`src/rtl/dma_xfer_ctrl.sv`:
```
// Single-channel memory-to-memory copy engine: alternates one read and one write
// per word from src to dst, with abort and a one-cycle done pulse.
module dma_xfer_ctrl #(
    parameter int unsigned ADDR_W = 10,
    parameter int unsigned DATA_W = 8
) (
    input  logic              clk,
    input  logic              nMR,
    input  logic              start,
    input  logic              abort,
    input  logic [ADDR_W-1:0] src,
    input  logic [ADDR_W-1:0] dst,
    input  logic [ADDR_W-1:0] len,
    input  logic              mem_ack,
    input  logic [DATA_W-1:0] rdata,
    output logic [ADDR_W-1:0] addr,
    output logic              rd,
    output logic              wr,
    output logic [DATA_W-1:0] wdata,
    output logic              busy,
    output logic              done,
    output logic [ADDR_W-1:0] remaining
);

    typedef enum logic [1:0] {
        StIdle  = 2'd0,
        StRead  = 2'd1,
        StWrite = 2'd2,
        StDone  = 2'd3
    } state_e;

    state_e             state_q, state_d;
    logic [ADDR_W-1:0]  src_ptr_q, src_ptr_d;
    logic [ADDR_W-1:0]  dst_ptr_q, dst_ptr_d;
    logic [ADDR_W-1:0]  remaining_q, remaining_d;
    logic [DATA_W-1:0]  wdata_q, wdata_d;

    always_ff @(posedge clk or negedge nMR) begin
        if (!nMR) begin
            state_q     <= StIdle;
            src_ptr_q   <= '0;
            dst_ptr_q   <= '0;
            remaining_q <= '0;
            wdata_q     <= '0;
        end else begin
            state_q     <= state_d;
            src_ptr_q   <= src_ptr_d;
            dst_ptr_q   <= dst_ptr_d;
            remaining_q <= remaining_d;
            wdata_q     <= wdata_d;
        end
    end

    always_comb begin
        state_d     = state_q;
        src_ptr_d   = src_ptr_q;
        dst_ptr_d   = dst_ptr_q;
        remaining_d = remaining_q;
        wdata_d     = wdata_q;

        unique case (state_q)
            StIdle: begin
                if (start) begin
                    src_ptr_d   = src;
                    dst_ptr_d   = dst;
                    remaining_d = len;
                    state_d     = (len == '0) ? StDone : StRead;
                end
            end
            StRead: begin
                // abort wins over a coincident ack, leaving all fields frozen
                if (abort) begin
                    state_d = StIdle;
                end else if (mem_ack) begin
                    wdata_d = rdata;
                    state_d = StWrite;
                end
            end
            StWrite: begin
                if (abort) begin
                    state_d = StIdle;
                end else if (mem_ack) begin
                    src_ptr_d   = src_ptr_q + ADDR_W'(1);
                    dst_ptr_d   = dst_ptr_q + ADDR_W'(1);
                    remaining_d = remaining_q - ADDR_W'(1);
                    state_d     = (remaining_q == ADDR_W'(1)) ? StDone : StRead;
                end
            end
            StDone: begin
                state_d = StIdle;
            end
            default: begin
                state_d = StIdle;
            end
        endcase
    end

    always_comb begin
        rd   = (state_q == StRead);
        wr   = (state_q == StWrite);
        busy = rd | wr;
        done = (state_q == StDone);
        addr = '0;
        if (rd) begin
            addr = src_ptr_q;
        end else if (wr) begin
            addr = dst_ptr_q;
        end
    end

    assign wdata     = wdata_q;
    assign remaining = remaining_q;

endmodule

```
`config.mk`:
```
export PLATFORM = asap7
export DESIGN_NAME = dma_xfer_ctrl
export DESIGN_NICKNAME = d
export VERILOG_FILES = /design/src/rtl/dma_xfer_ctrl.sv
export SDC_FILE = /design/constraint.sdc
export NUM_CORES = 1
export LEC_CHECK = 0
export ABC_AREA = 1
export BUFFER_PORTS_ARGS = -buffer_cell BUFx2_ASAP7_75t_R
export CAP_MARGIN = 10
export CORE_UTILIZATION = 50
export CORNER = TC
export DETAILED_ROUTE_END_ITERATION = 10
export HOLD_SLACK_MARGIN = 5.0
export PLACE_DENSITY_LB_ADDON = 0.05
export RECOVER_POWER = 50
export SYNTH_ARGS = -nofsm -noshare
export SYNTH_HDL_FRONTEND = slang
export SYNTH_SLANG_ARGS = --single-unit
```
`constraint.sdc`:
```
# times in ps, capacitances in fF
create_clock -name clk -period 550 [get_ports clk]
set_input_delay 27.5 -clock clk [delete_from_list [all_inputs] [get_ports clk]]
set_output_delay 27.5 -clock clk [all_outputs]
set_load 0.5 [all_outputs]
```
`asap7_excerpts/config.mk`:
```
# Excerpt of asap7/config.mk
# A value set with ?= is a default, which the design's own settings replace.
export DONT_USE_CELLS          = *x1p*_ASAP7* *xp*_ASAP7*
export DONT_USE_CELLS          += SDF* ICG*
export IO_PLACER_H             ?= M4
export IO_PLACER_V             ?= M5
export MIN_ROUTING_LAYER       ?= M2
export MIN_CLK_ROUTING_LAYER   ?= M4
export MAX_ROUTING_LAYER       ?= M7
```
`asap7_excerpts/tech.lef`:
```
# Excerpt of asap7/lef/asap7_tech_1x_201209.lef
LAYER M2
  TYPE ROUTING ;
  DIRECTION HORIZONTAL ;
  WIDTH 0.018 ;
  PITCH 0.045 0.036 ;
END M2
LAYER M3
  TYPE ROUTING ;
  DIRECTION VERTICAL ;
  PITCH 0.036 ;
  WIDTH 0.018 ;
END M3
LAYER M4
  TYPE ROUTING ;
  DIRECTION HORIZONTAL ;
  PITCH 0.048 ;
  WIDTH 0.024 ;
END M4
LAYER M5
  TYPE ROUTING ;
  DIRECTION VERTICAL ;
  PITCH 0.048 ;
  WIDTH 0.024 ;
END M5
LAYER M6
  TYPE ROUTING ;
  DIRECTION HORIZONTAL ;
  PITCH 0.064 ;
  WIDTH 0.032 ;
END M6
LAYER M7
  TYPE ROUTING ;
  DIRECTION VERTICAL ;
  PITCH 0.064 ;
  WIDTH 0.032 ;
  TYPE ROUTING ;
  DIRECTION VERTICAL ;
END M7
# Excerpt of asap7/lef/asap7sc7p5t_28_R_1x_220121a.lef
SITE asap7sc7p5t
  CLASS CORE ;
  SIZE 0.054 BY 0.270 ;
END asap7sc7p5t
```
`asap7_excerpts/setRC.tcl`:
```
# Excerpt of asap7/setRC.tcl
# kohm/um and fF/um, for estimates until the routed wires are extracted.
set_layer_rc -layer M2 -resistance 4.62311E-02 -capacitance 1.84542E-01
set_layer_rc -layer M3 -resistance 3.63251E-02 -capacitance 1.53955E-01
set_layer_rc -layer M4 -resistance 2.03083E-02 -capacitance 1.89434E-01
set_layer_rc -layer M5 -resistance 1.93005E-02 -capacitance 1.71593E-01
set_layer_rc -layer M6 -resistance 1.18619E-02 -capacitance 1.76146E-01
set_layer_rc -layer M7 -resistance 1.25311E-02 -capacitance 1.47030E-01
set_wire_rc -signal -resistance 3.23151E-02 -capacitance 1.73323E-01
set_wire_rc -clock -resistance 5.13971E-02 -capacitance 1.44549E-01
```
`asap7_excerpts/cells.lib`:
```
/* Parts of the Liberty data used for synthesis and timing (excerpt, values as in the source). It
   holds, for a selection of cell families, the type with the most instances after synthesis of the
   first run. It also covers part of the worst setup path after synthesis of the first run. Some of
   that path's arcs have their delay table, in full. Of an arc's conditions, only those that set its
   delay on the path are kept. Further tables are examples, with their first few index points only.
   All files have the units and conditions of the first. Everything else is left out. */
/* asap7/lib/NLDM/asap7sc7p5t_INVBUF_RVT_TT_nldm_220122.lib.gz */
library (asap7sc7p5t_INVBUF_RVT_TT_nldm_211120) {
  delay_model : table_lookup;
  capacitive_load_unit (1,ff);
  leakage_power_unit : "1pW";
  time_unit : "1ps";
  voltage_unit : "1V";
  nom_temperature : 25;
  nom_voltage : 0.7;
  operating_conditions (PVT_0P7V_25C) {
    process : 1;
    temperature : 25;
    voltage : 0.7;
  }
  lu_table_template (delay_template_7x7_x1) {
    variable_1 : input_net_transition;
    variable_2 : total_output_net_capacitance;
  }
  cell (BUFx12f_ASAP7_75t_R) {
    area : 0.26244;
    pin (Y) {
      direction : output;
      function : "A";
      timing () {
        related_pin : "A";
        timing_sense : positive_unate;
        timing_type : combinational;
        cell_fall (delay_template_7x7_x1) {
          index_1 ("5, 10, 20, 40, 80, 160, 320");
          index_2 ("5.76, 11.52, 23.04, 46.08, 92.16, 184.32, 368.64");
          values ( \
            "16.2531, 18.6136, 22.5512, 29.5339, 42.7988, 68.9533, 121.104", \
            "18.1214, 20.4883, 24.4453, 31.4325, 44.7167, 70.8636, 122.995", \
            "21.6225, 23.9807, 27.9103, 34.9016, 48.1752, 74.3416, 126.496", \
            "27.5888, 30.0249, 34.0631, 41.1239, 54.4568, 80.5981, 132.747", \
            "35.7581, 38.3931, 42.6129, 49.87, 63.2443, 89.4197, 141.538", \
            "46.9161, 49.8208, 54.4359, 61.9201, 75.4442, 101.596, 153.748", \
            "62.2664, 65.6266, 70.7808, 78.7848, 92.6449, 118.666, 170.649" \
          );
        }
      }
    }
    pin (A) {
      direction : input;
      capacitance : 2.34288;
    }
  }
  cell (INVx1_ASAP7_75t_R) {
    area : 0.04374;
    leakage_power () {
      value : 51.1588;
    }
    pin (Y) {
      direction : output;
      function : "!A";
    }
    pin (A) {
      direction : input;
      capacitance : 0.619928;
    }
  }
}
/* asap7/lib/NLDM/asap7sc7p5t_OA_RVT_TT_nldm_211120.lib.gz */
library (asap7sc7p5t_OA_RVT_TT_nldm_211120) {
  lu_table_template (delay_template_7x7_x1) {
    variable_1 : input_net_transition;
    variable_2 : total_output_net_capacitance;
  }
  cell (OAI21x1_ASAP7_75t_R) {
    area : 0.11664;
    pin (Y) {
      direction : output;
      function : "(!A1 * !A2) + (!B)";
      timing () {
        related_pin : "B";
        timing_sense : negative_unate;
        timing_type : combinational;
        when : "(!A1 * A2)";
        cell_rise (delay_template_7x7_x1) {
          index_1 ("5, 10, 20, 40, 80, 160, 320");
          index_2 ("0.72, 1.44, 2.88, 5.76, 11.52, 23.04, 46.08");
          values ( \
            "5.88369, 7.38164, 10.3578, 16.1743, 27.6714, 50.6539, 96.2304", \
            "7.60253, 9.22537, 12.1412, 17.976, 29.5605, 52.441, 97.9558", \
            "10.0604, 12.2765, 15.8883, 21.7398, 33.3176, 56.1454, 101.611", \
            "13.3827, 16.5399, 21.5145, 29.0774, 40.9278, 63.4128, 109.339", \
            "17.9001, 22.2885, 29.1687, 39.7426, 55.1024, 79.0053, 123.973", \
            "23.9921, 30.0369, 39.4875, 54.3169, 75.889, 107.361, 154.853", \
            "32.6278, 40.5544, 53.4187, 73.6242, 103.975, 147.918, 211.22" \
          );
        }
      }
    }
    pin (A1) {
      direction : input;
      capacitance : 1.1124;
    }
    pin (A2) {
      direction : input;
      capacitance : 0.952497;
    }
    pin (B) {
      direction : input;
      capacitance : 1.25069;
    }
  }
}
/* asap7/lib/NLDM/asap7sc7p5t_SIMPLE_RVT_TT_nldm_211120.lib.gz */
library (asap7sc7p5t_SIMPLE_RVT_TT_nldm_211120) {
  power_lut_template (power_template_7x7_x1) {
    variable_1 : input_transition_time;
    variable_2 : total_output_net_capacitance;
  }
  cell (NAND2x1_ASAP7_75t_R) {
    area : 0.08748;
    leakage_power () {
      value : 91.2355;
    }
    pin (Y) {
      direction : output;
      function : "(!A) + (!B)";
    }
    pin (A) {
      direction : input;
      capacitance : 0.990183;
    }
    pin (B) {
      direction : input;
      capacitance : 0.990331;
    }
  }
  cell (NOR2x1_ASAP7_75t_R) {
    area : 0.08748;
    leakage_power () {
      value : 82.0628;
    }
    pin (Y) {
      direction : output;
      function : "(!A * !B)";
      internal_power () {
        related_pin : "B";
        rise_power (power_template_7x7_x1) {
          index_1 ("5, 10, 20");
          index_2 ("0.72, 1.44");
          values ( \
            "0.228081, 0.232551", \
            "0.22085, 0.227728", \
            "0.215885, 0.21955" \
          );
        }
      }
    }
    pin (A) {
      direction : input;
      capacitance : 1.00136;
    }
    pin (B) {
      direction : input;
      capacitance : 1.01718;
    }
  }
}
```
== Use of the excerpt's cells after synthesis of the first run ==
{| class="wikitable"
|+ Instances and area
! cell !! count !! area of all instances (µm²)
|-
| INVx1 || 55 || 2.406
|-
| NOR2x1 || 52 || 4.549
|-
| NAND2x1 || 44 || 3.849
|-
| OAI21x1 || 23 || 2.683
|-
| BUFx12f || 2 || 0.525
|-
| other types (23) || 174 || 29.743
|-
| total || 350 || 43.755
|}

== Cell delays on the worst setup path before layout of the first run ==
Ideal clock, no wire load.

* Path kind: register to register
* Launch clock arrival: 0.0 ps

{| class="wikitable"
|+ Arc by arc
! cell !! timing arc !! edge in and out !! input transition (ps) !! output load (fF) !! arc delay (ps)
|-
| DFFASRHQNx1 || CLK to QN || rise to fall || 0.0 || 6.88 || 83.1
|-
| INVx4 || A to Y || fall to rise || 63.3 || 6.32 || 25.3
|-
| OA21x2 || B to Y || rise to rise || 29.4 || 2.05 || 28.7
|-
| NOR2x2 || B to Y || rise to fall || 15.1 || 4.34 || 15.8
|-
| BUFx12f || A to Y || fall to fall || 22.2 || 11.75 || 24.7
|-
| NAND2x1 || B to Y || fall to rise || 12.6 || 3.21 || 21.3
|-
| NAND2x1 || B to Y || rise to fall || 35.1 || 1.25 || 15.0
|-
| OAI21x1 || B to Y || fall to rise || 17.4 || 0.56 || 9.0
|}

* Arrival: 222.9 ps
* Data required time: 524.5 ps
* Path slack: 301.6 ps

==> flow_summary_export.csv, run 1 <==
group,metric,value,unit
critical_path,required_arrival_time_at_the_worst_endpoint,523,ps
placed_design,place.gp.congestion,0.5127,
power,max-vdd-ir-drop,2.710,mV
cells_and_area,area_growth_from_synthesis_to_layout,26.92,%
hold_path,hold_path.startpoint,"src[3]",
cells_and_area,post_route_cells_drive_above_1_share,33.14,%
sta,period_minus_slack,410.8,ps
sta,worstMarginPinSlew,211.7,ps
sta,final_setup_fails,0,
yosys,ys_async_sr_fraction,100.0,%
cts,cts_setup_buffers,0,
sta,remaining_max_slew_budget_at_the_tightest_pin,33.83,%
floorplan,design.portCount,75,
route,wirelength_m2,335,µm
sta,portion_of_the_clock_cycle_consumed_by_the_worst_path_in_the_final_layout,74.69,%
cts,cts_tree,"done",
yosys,synth-seq-area-share,34.66,%
yosys,syn_warnings,1,
route,drt_first_iter_violations,21,
floorplan,die_span_y,11.35,µm
yosys,synth_area_per_cell,0.1250,µm²
floorplan,placementRows,34,
floorplan,fp.dieArea,128.9,µm²
floorplan,placeableCoreArea,85.26,µm²
sta,final-max-slew-violation-count,0,
critical_path,critPathLaunch,"state_q[0]$_DFFE_PN0P_",
cells_and_area,layout.area.seq,15.16,µm²
route,wl_per_cell,1.587,µm
yosys,yosysUniqueCellTypes,28,
sta,unrepaired_setup_endpoints_after_global_routing,"false",
cells_and_area,diodes,0,
cells_and_area,layout.cell_area.non_filler,55.54,µm²
yosys,synth_area,43.76,µm²
floorplan,initial_core_util,51.32,%
cts,worstSkewPairLatency,56,ps
yosys,synth_seq_cells,40,
route,wl_m4,76,µm
sta,max_freq,2434,MHz
route,ant_nets,0,
grt,grt_pass1_wl,1.515,mm
critical_path,critPathCapture,"addr[7]",
sta,finalHoldViolCount,0,
sta,timing.setup.tns,0,ps
placed_design,placement.cell_area,50.94,µm²
cts,numCtsBuffers,5,
floorplan,die_width,11.35,µm
run_status,run_status,"finished, final reports clean",
cells_and_area,finalNetCount,552,
route,detail_route.first_pass.iterations,3,
sta,timing.clock.skew,5.166,ps
critical_path,timing.critical_path.arrival,383,ps
critical_path,worst_r2r_startpoint,"state_q[0]$_DFFE_PN0P_",
route,wirelength,917,µm
route,m3RoutedLength,464,µm
placed_design,post-dp-hpwl,668,µm
cts,cts.path.max_buffers,2,
grt,global_route.overflow_total,0,
route,remaining_drc_errors,0,
cts,cts-htree-levels,2,
cells_and_area,finalCoreUtilization,65.13,%
cts,clock_tree.root_cell,"BUFx2_ASAP7_75t_R",
placed_design,placement.io_buffers,74,
power,power_density,10590,mW/mm²
power,power.static_leakage,36.19,nW
yosys,most_used_flip_flop_cell_after_synthesis,"DFFASRHQNx1_ASAP7_75t_R",
yosys,synthCells,350,
critical_path,critical_path.reg2reg.endpoint,"remaining[3]$_DFFE_PN0P_",
cells_and_area,multi_input_area,24.07,µm²
cells_and_area,layout_common_cells,"BUFx2_ASAP7_75t_R, INVx1_ASAP7_75t_R, NOR2x1_ASAP7_75t_R, NAND2x1_ASAP7_75t_R",
critical_path,reg2reg_depth,4,
grt,via_count_of_the_first_global_routing_pass,3428,
flow_run,max_cap_viols,0,
cells_and_area,layout.cells.most_common,"BUFx2_ASAP7_75t_R",
critical_path,r2r_setup_slack,204,ps
sta,worst_hold_slack,6.664,ps
hold_path,worstHoldPathType,"input port to register",
cts,cts.sinks,40,
route,post_drt_via_cell_ratio,6.047,
grt,globalRouteTotalUtil,9.156,%
critical_path,path_class,"register to output pin",
critical_path,worst_setup_path_end_kind,"output pin",
cts,path_clk_slew,42,ps
critical_path,path_max_fanout,42,
critical_path,timing.critical_path.from_type,"register",
route,via_count,3495,
grt,grt_max_degree,43,
cells_and_area,num-fill-cells,527,
[kinds of logic (layout without fill, tap and decap cells)]
group                  after synthesis  after routing  synth area share [%]
AND/OR/NAND/NOR                    131            131                 28.26
AO/OA/AOI/OAI                      105            105                 26.02
buffers and inverters               71            192                 10.23
flip-flops                          40             40                 34.66
XOR/XNOR                             2              2                0.7331
other                                1             40               0.09997
[Yosys cell counts (3+ instances only)]
cell	n	area (µm²)
NOR2x2_ASAP7_75t_R	4	0.5832
AOI21x1_ASAP7_75t_R	21	2.449
OR3x1_ASAP7_75t_R	4	0.3499
DFFASRHQNx1_ASAP7_75t_R	40	15.16
NOR2x1_ASAP7_75t_R	52	4.549
AND2x2_ASAP7_75t_R	10	0.8748
BUFx3_ASAP7_75t_R	3	0.2624
NAND3x1_ASAP7_75t_R	5	0.8019
OA21x2_ASAP7_75t_R	10	1.021
AND3x1_ASAP7_75t_R	6	0.5249
NAND2x1_ASAP7_75t_R	44	3.849
AO21x1_ASAP7_75t_R	36	3.149
AO22x1_ASAP7_75t_R	7	0.9185
OAI21x1_ASAP7_75t_R	23	2.683
INVx1_ASAP7_75t_R	55	2.406
BUFx6f_ASAP7_75t_R	5	0.7290
AOI22x1_ASAP7_75t_R	5	0.7290
NAND2x2_ASAP7_75t_R	4	0.5832
[sequential cells by signal, summed over array words and instances (netlist names)]
name	count
src_ptr_q	10
state_q	2
wdata	8
dst_ptr_q	10
remaining	10
[per-stage QoR]
stage	power (mW)	std cells	worst slack (ps)
2_1_floorplan	0.4804	389	301.6
3_3_place_gp	0.5323	517	212.3
3_5_place_dp	0.5363	517	208.6
4_1_cts	0.5907	576	139.4
5_1_grt	0.6144	578	124.6
6_report	0.5883	578	139.2
[routing by layer]
metal | part of all wire [%] | up-vias | GRT usage [%]
M7 | 0 | - | 0
M6 | 0 | 0 | 0
M5 | 4.5 | 0 | 2.748
M4 | 8.3 | 48 | 2.651
M3 | 51 | 181 | 19.41
M2 | 37 | 1875 | 19.81
M1 | - | 1391 | -
[where the power goes]
group          switching (mW)  internal (mW)  leakage, nW  total, mW
registers              0.0473          0.149         7.10      0.196
logic                   0.194          0.148         28.3      0.342
clock network          0.0313         0.0186        0.827     0.0499
total                   0.273          0.315         36.2      0.588
[worst min-delay path by stage]
stage               cells after the start  slack (ps)                        to
CTS                                     4           5  src_ptr_q[3]$_DFFE_PN0P_
detailed placement                      2          48    state_q[0]$_DFFE_PN0P_
floorplan                               0           6  dst_ptr_q[0]$_DFFE_PN0P_
global route                            4           5  src_ptr_q[3]$_DFFE_PN0P_
finish                                  4           7  src_ptr_q[3]$_DFFE_PN0P_
global placement                        2          48    state_q[0]$_DFFE_PN0P_
[final cells by class]
cell class	instances	area share, %
tie	40	3.150
inverter	57	4.647
tap	68	3.570
clock buffer	6	1.024
sequential	40	27.30
multi-input combinational	238	43.34
timing repair buffer	127	16.67
clock inverter	2	0.2888
[worst max-delay path, stage by stage, from the launching register on]
cell                     delay, ps
DFFASRHQNx1_ASAP7_75t_R        107
NAND2x2_ASAP7_75t_R            118
NOR2x1_ASAP7_75t_R              42
AO21x1_ASAP7_75t_R              30
BUFx2_ASAP7_75t_R               19
[repair_timing]
| action | in CTS | in global routing |
|---|---|---|
| hold endpoints to repair | 50 | 2 |
| hold buffers | 51 | 2 |
| gates resized for setup | 0 | 0 |
| endpoints found under the setup margin | 0 | 0 |
Note: power is estimated with default switching activity, not from simulation.
==> inputs of run 2 (changes only) <==
==> constraint.sdc (replaced) <==
# times in ps, capacitances in fF
create_clock -name clk -period 368 [get_ports clk]
set_input_delay 18.4 -clock clk [delete_from_list [all_inputs] [get_ports clk]]
set_output_delay 18.4 -clock clk [all_outputs]
set_load 0.5 [all_outputs]
==> run 2 against run 1 <==
Hold slack worse by 1.5 ps. Sequential cell count stayed put. Routed wire length is 0.98% lower. Register-to-register slack worse by 150 ps. Non-clock buffer count is 15 higher. Clock power is 44% higher. Cell area is 2.2% higher. Critical path type unchanged. Largest cell class unchanged.
==> flow_summary_export.csv, run 2 (synthesis gave the netlist of run 1 again) <==
group,metric,value,unit
sta,max_freq,2858,MHz
floorplan,die_width,11.35,µm
route,wirelength,908,µm
run_status,run_status,"finished, final reports clean",
sta,unrepaired_setup_endpoints_after_global_routing,"false",
cells_and_area,diodes,0,
cells_and_area,finalCoreUtilization,66.57,%
route,drt_first_iter_violations,76,
cells_and_area,layout_common_cells,"BUFx2_ASAP7_75t_R, INVx1_ASAP7_75t_R, NOR2x1_ASAP7_75t_R, NAND2x1_ASAP7_75t_R",
sta,timing.setup.tns,0,ps
cells_and_area,area_growth_from_synthesis_to_layout,29.72,%
route,remaining_drc_errors,0,
cts,path_clk_slew,40,ps
cts,numCtsBuffers,5,
sta,portion_of_the_clock_cycle_consumed_by_the_worst_path_in_the_final_layout,95.10,%
flow_run,max_cap_viols,0,
cts,cts.sinks,40,
critical_path,path_class,"register to output pin",
grt,globalRouteTotalUtil,9.171,%
grt,grt_pass1_wl,1.517,mm
power,post-layout-total-power,0.8869,mW
sta,final-max-slew-violation-count,0,
floorplan,fp.dieArea,128.9,µm²
critical_path,path_max_fanout,31,
sta,final_setup_fails,0,
sta,final_critical_path_setup_slack,18.05,ps
cts,worstSkewPairLatency,55,ps
grt,via_count_of_the_first_global_routing_pass,3476,
placed_design,placement.setup.worst_slack,60.88,ps
route,wl_per_cell,1.531,µm
route,post_drt_via_cell_ratio,5.983,
placed_design,placement.io_buffers,74,
critical_path,timing.critical_path.from_type,"register",
sta,worstMarginPinSlew,181.4,ps
floorplan,placementRows,34,
cells_and_area,post_route_cells_drive_above_1_share,35.05,%
placed_design,placement.cell_area,51.35,µm²
route,ant_nets,0,
grt,grt_max_degree,41,
critical_path,worst_setup_path_end_kind,"output pin",
grt,global_route.overflow_total,0,
hold_path,worstHoldPathType,"input port to async pin",
power,power.static_leakage,37.85,nW
cts,cts.path.max_buffers,2,
placed_design,place.gp.congestion,0.5233,
route,via_count,3548,
floorplan,placeableCoreArea,85.26,µm²
sta,finalHoldViolCount,0,
critical_path,crit_path_max_delay_cell_type,"DFFASRHQNx1_ASAP7_75t_R",
cts,clock_tree.root_cell,"BUFx2_ASAP7_75t_R",
power,power_density,15630,mW/mm²
cells_and_area,finalNetCount,567,
sta,timing.clock.skew,5.470,ps
critical_path,critical_path.cell_chain,"INVx4, NOR2x2, NAND2x1, OAI21x1, BUFx2",
cts,cts_tree,"done",
floorplan,initial_core_util,51.32,%
route,detail_route.first_pass.iterations,2,
floorplan,die_span_y,11.35,µm
floorplan,design.portCount,75,
placed_design,post-dp-hpwl,679.9,µm
cells_and_area,layout.cell_area.non_filler,56.76,µm²
sta,remaining_max_slew_budget_at_the_tightest_pin,43.31,%
critical_path,timing.critical_path.arrival,332,ps
cts,cts-htree-levels,2,
critical_path,critical-path-max-stage-delay,107,ps
cells_and_area,layout.cells.most_common,"BUFx2_ASAP7_75t_R",
cts,post_cts.resized_instances,0,
sta,period_minus_slack,350.0,ps
power,max-vdd-ir-drop,3.906,mV
critical_path,required_arrival_time_at_the_worst_endpoint,350,ps
run 2: changes by cell type in the layout (fill, tap and decap cells not counted), sizes merged:
| cell | previous run | this run |
|---|---|---|
| BUF | 133 | 148 |
run 2: critical path, delay by kind of cell (launching register included):
kind | cells | cell delay, ps
AOI/OAI and AO/OA | 1 | 19
buffers and inverters | 2 | 43
DFF | 1 | 107
and+or+nand+nor | 2 | 103
run 2: where the power goes:
group          total [mW]  switching, mW  leakage [nW]  internal (mW)
combinational       0.522          0.292          29.9          0.230
clock              0.0720         0.0443         0.827         0.0277
sequential          0.293         0.0705          7.10          0.222
total               0.887          0.407          37.9          0.480
run 2: layer usage:
layer | global-route usage (%) | wire [µm] | part of all wire (%)
M7 | 0 | 0 | 0
M6 | 0 | 0 | 0
M5 | 2.748 | 40 | 4.4
M4 | 2.874 | 89 | 9.8
M3 | 18.75 | 449 | 49
M2 | 20.43 | 329 | 36
run 2: layout make-up:
cell class	count	area, µm²
inverter	57	2.581
timing repair buffer	142	10.48
multi-input combinational	238	24.07
clock buffer	6	0.5686
tie	40	1.750
clock inverter	2	0.1604
sequential	40	15.16
fill	513	28.50
tap	68	1.983
run 2: per-stage QoR:
stage | hold slack (ps) | instances
2_1_floorplan | -2.763 | 389
3_3_place_gp | 38.87 | 521
3_5_place_dp | 38.59 | 521
4_1_cts | 5.100 | 589
5_1_grt | 5.144 | 593
6_report | 5.172 | 593
run 2: path summary, 6_finish.rpt:
kind                       slack [ps]  depth (start not counted)                       end                startpoint
setup / recovery                   18                          5                   addr[4]    state_q[0]$_DFFE_PN0P_
setup reg to reg                   59                          7  dst_ptr_q[8]$_DFFE_PN0P_    state_q[0]$_DFFE_PN0P_
hold / removal                      5                          2      wdata[7]$_DFFE_PN0P_                       nMR
hold reg to reg                    62                          1  dst_ptr_q[5]$_DFFE_PN0P_  dst_ptr_q[5]$_DFFE_PN0P_
min in group clk                    9                          5  src_ptr_q[4]$_DFFE_PN0P_                    src[4]
max in group asynchronous         322                          2  dst_ptr_q[7]$_DFFE_PN0P_                       nMR
run 2: what timing repair did:
| action | 4_1_cts | 5_1_grt |
|---|---|---|
| hold buffers | 60 | 3 |
| hold endpoints to repair | 77 | 2 |
| endpoints found under the setup margin | 1 | 3 |
| pin swaps | 1 | 1 |
| setup buffers | 0 | 1 |
==> inputs of run 3 (changes only) <==
--- a/config.mk
+++ b/config.mk
@@ -5,7 +5,6 @@
 export SDC_FILE = /design/constraint.sdc
 export NUM_CORES = 1
 export LEC_CHECK = 0
-export ABC_AREA = 1
 export BUFFER_PORTS_ARGS = -buffer_cell BUFx2_ASAP7_75t_R
 export CAP_MARGIN = 10
 export CORE_UTILIZATION = 50
@@ -13,7 +12,7 @@
 export DETAILED_ROUTE_END_ITERATION = 10
 export HOLD_SLACK_MARGIN = 5.0
 export PLACE_DENSITY_LB_ADDON = 0.05
-export RECOVER_POWER = 50
 export SYNTH_ARGS = -nofsm -noshare
 export SYNTH_HDL_FRONTEND = slang
 export SYNTH_SLANG_ARGS = --single-unit
+export TNS_END_PERCENT = 50
==> run 3 against run 2 <==
Largest power group unchanged. Largest cell class unchanged. Combinational power fell by 40%. Sequential power rose by 3%. Critical path depth did not move. First-iteration DRC count rose by 34%. Via count rose by 5.0%. Die area fell by 8.0%. Highest routed layer unchanged. Synthesized area fell by 9.6%. Final cell count fell by 12%. Sequential cell count did not move. Critical path type unchanged.
==> flow_summary_export.csv, run 3 <==
group,metric,value,unit
cts,post_cts.resized_instances,0,
yosys,synth-seq-area-share,38.35,%
floorplan,die_span_y,10.89,µm
power,comb_power_share,44.6,%
cts,cts_tree,"done",
sta,final_critical_path_setup_slack,21.40,ps
grt,globalRouteTotalUtil,10.31,%
floorplan,initial_core_util,51.68,%
sta,timing.clock.skew,4.949,ps
cts,hold_buffer_count_at_cts,63,
cells_and_area,num-fill-cells,441,
sta,period_minus_slack,346.6,ps
floorplan,design.portCount,75,
power,power_density,13340,mW/mm²
cells_and_area,finalNetCount,498,
cts,path_clk_slew,38,ps
floorplan,die_width,10.89,µm
route,wl_m4,122,µm
route,post_drt_via_cell_ratio,7.167,
critical_path,path_max_fanout,14,
cts,cts.path.max_buffers,2,
grt,via_count_of_the_first_global_routing_pass,3518,
cells_and_area,area_growth_from_synthesis_to_layout,33.96,%
sta,final-max-slew-violation-count,0,
route,detail_route.first_pass.iterations,4,
sta,finalHoldViolCount,0,
cts,clock_tree.root_cell,"BUFx2_ASAP7_75t_R",
power,pwr-share-seq,42.8,%
route,top_routing_layer_used,"M5",
placed_design,placement.io_buffers,74,
power,post-layout-total-power,0.7068,mW
placed_design,post-dp-hpwl,686.5,µm
route,via_count,3727,
yosys,synthCells,288,
route,remaining_drc_errors,0,
critical_path,worst_setup_path_end_kind,"output pin",
route,ant_nets,0,
power,netSwitchingFraction,39.91,%
cells_and_area,finalCoreUtilization,69.23,%
yosys,yosysUniqueCellTypes,29,
yosys,ys_async_sr_fraction,100.0,%
grt,grt_max_degree,41,
sta,max_freq,2885,MHz
floorplan,placeableCoreArea,76.52,µm²
power,max-vdd-ir-drop,3.814,mV
power,internal_power,0.4247,mW
floorplan,fp.dieArea,118.6,µm²
sta,worstMarginPinSlew,178.3,ps
cells_and_area,diodes,0,
cells_and_area,layout_common_cells,"BUFx2_ASAP7_75t_R, DFFASRHQNx1_ASAP7_75t_R, TIEHIx1_ASAP7_75t_R, INVx1_ASAP7_75t_R, AO32x1_ASAP7_75t_R",
critical_path,r2r_setup_slack,79,ps
cts,cts-htree-levels,2,
critical_path,path_class,"register to output pin",
cts,numCtsBuffers,5,
route,wl_per_cell,1.944,µm
yosys,synth_seq_cells,40,
sta,timing.setup.tns,0,ps
cells_and_area,post_route_cells_drive_above_1_share,40.35,%
grt,global_route.overflow_total,0,
sta,final_setup_fails,0,
yosys,synth_area_leader_cell,"DFFASRHQNx1_ASAP7_75t_R",
cells_and_area,layout.cells.most_common,"BUFx2_ASAP7_75t_R",
yosys,post-synth-top-area-fraction,38.35,%
placed_design,place.gp.congestion,0.5856,
yosys,synth.top_cells.by_count,"DFFASRHQNx1_ASAP7_75t_R, INVx1_ASAP7_75t_R, AO32x1_ASAP7_75t_R",
yosys,syn_warnings,1,
critical_path,timing.critical_path.arrival,328,ps
route,wirelength_m2,330,µm
cts,worstSkewPairLatency,55,ps
grt,grt_pass1_wl,1.621,mm
flow_run,max_cap_viols,0,
yosys,post_synth_main_area_contributors,"DFFASRHQNx1_ASAP7_75t_R, AOI22x1_ASAP7_75t_R, AO32x1_ASAP7_75t_R",
hold_path,worstHoldPathType,"input port to register",
yosys,synth_area,39.54,µm²
route,drt_first_iter_violations,102,
power,power.switching,0.2821,mW
yosys,most_used_flip_flop_cell_after_synthesis,"DFFASRHQNx1_ASAP7_75t_R",
route,m3RoutedLength,510,µm
yosys,synth_area_per_cell,0.1373,µm²
cts,cts.sinks,40,
sta,remaining_max_slew_budget_at_the_tightest_pin,44.30,%
cts,cts_setup_buffers,0,
critical_path,required_arrival_time_at_the_worst_endpoint,350,ps
sta,portion_of_the_clock_cycle_consumed_by_the_worst_path_in_the_final_layout,94.18,%
yosys,library_cell_with_the_highest_instance_count_after_synthesis,"DFFASRHQNx1_ASAP7_75t_R",
power,share_clk_of_total_power,12.6,%
route,wirelength,1.011,mm
floorplan,placementRows,32,
placed_design,placement.setup.worst_slack,84.18,ps
run_status,run_status,"finished, final reports clean",
critical_path,timing.critical_path.from_type,"register",
sta,unrepaired_setup_endpoints_after_global_routing,"false",
power,power.static_leakage,36.33,nW
run 3: final timing paths:
check | start | to | depth (start not counted)
hold reg to reg | dst_ptr_q[9]$_DFFE_PN0P_ | dst_ptr_q[9]$_DFFE_PN0P_ | 1
setup / recovery | state_q[1]$_DFFE_PN0P_ | addr[0] | 5
min in group asynchronous | nMR | src_ptr_q[4]$_DFFE_PN0P_ | 2
setup reg to reg | dst_ptr_q[1]$_DFFE_PN0P_ | dst_ptr_q[9]$_DFFE_PN0P_ | 4
max in group asynchronous | nMR | remaining[2]$_DFFE_PN0P_ | 2
hold / removal | len[8] | remaining[8]$_DFFE_PN0P_ | 3
run 3: metal layers:
| layer | track usage (%) | vias to the layer above |
|---|---|---|
| M6 | 0 | 0 |
| M4 | 2.742 | 56 |
| M1 | - | 1385 |
| M5 | 3.611 | 0 |
| M2 | 22.99 | 1947 |
| M3 | 20.89 | 339 |
| M7 | 0 | - |
run 3: layout make-up:
type                            instances  area [µm²]  area share, %
Sequential cell                        40       15.16          28.63
Tap cell                               64       1.866          3.523
Clock buffer                            8      0.9477          1.789
Tie cell                               40       1.750          3.303
Inverter                               35       1.545          2.918
Timing Repair Buffer                  148       11.01          20.78
Multi-Input combinational cell        185       20.69          39.06
run 3: cell families (layout without fill, tap and decap cells):
family                 count (synthesis)  after routing  share of synthesized area [%]
buffers and inverters                 62            191                          9.218
DFF                                   40             40                          38.35
and+or+nand+nor                       72             72                          17.15
other                                  1             40                         0.1106
AOI/OAI and AO/OA                    113            113                          35.18
run 3: through the flow:
| step | cell area [µm²] | instances | hold slack (ps) |
|---|---|---|---|
| floorplan | 41.25 | 327 | -2.763 |
| global placement | 47.43 | 449 | 44.93 |
| detailed placement | 47.43 | 449 | 45.50 |
| CTS | 52.97 | 520 | 5.080 |
| global route | 52.97 | 520 | 5.219 |
| finish | 52.97 | 520 | 6.011 |
run 3: critical path, stage by stage, from the launching register on:
cell	delay [ps]
DFFASRHQNx1_ASAP7_75t_R	89
BUFx3_ASAP7_75t_R	43
NAND2x1_ASAP7_75t_R	65
INVx1_ASAP7_75t_R	26
AO21x1_ASAP7_75t_R	26
BUFx2_ASAP7_75t_R	18
run 3: power groups by stage:
stage | clock [mW] | sequential, mW | combinational [mW]
detailed placement | 0 | 0.306 | 0.302
global placement | 0 | 0.305 | 0.300
finish | 0.0891 | 0.303 | 0.315
global route | 0.0935 | 0.307 | 0.331
CTS | 0.0901 | 0.301 | 0.315
floorplan | 0 | 0.288 | 0.233
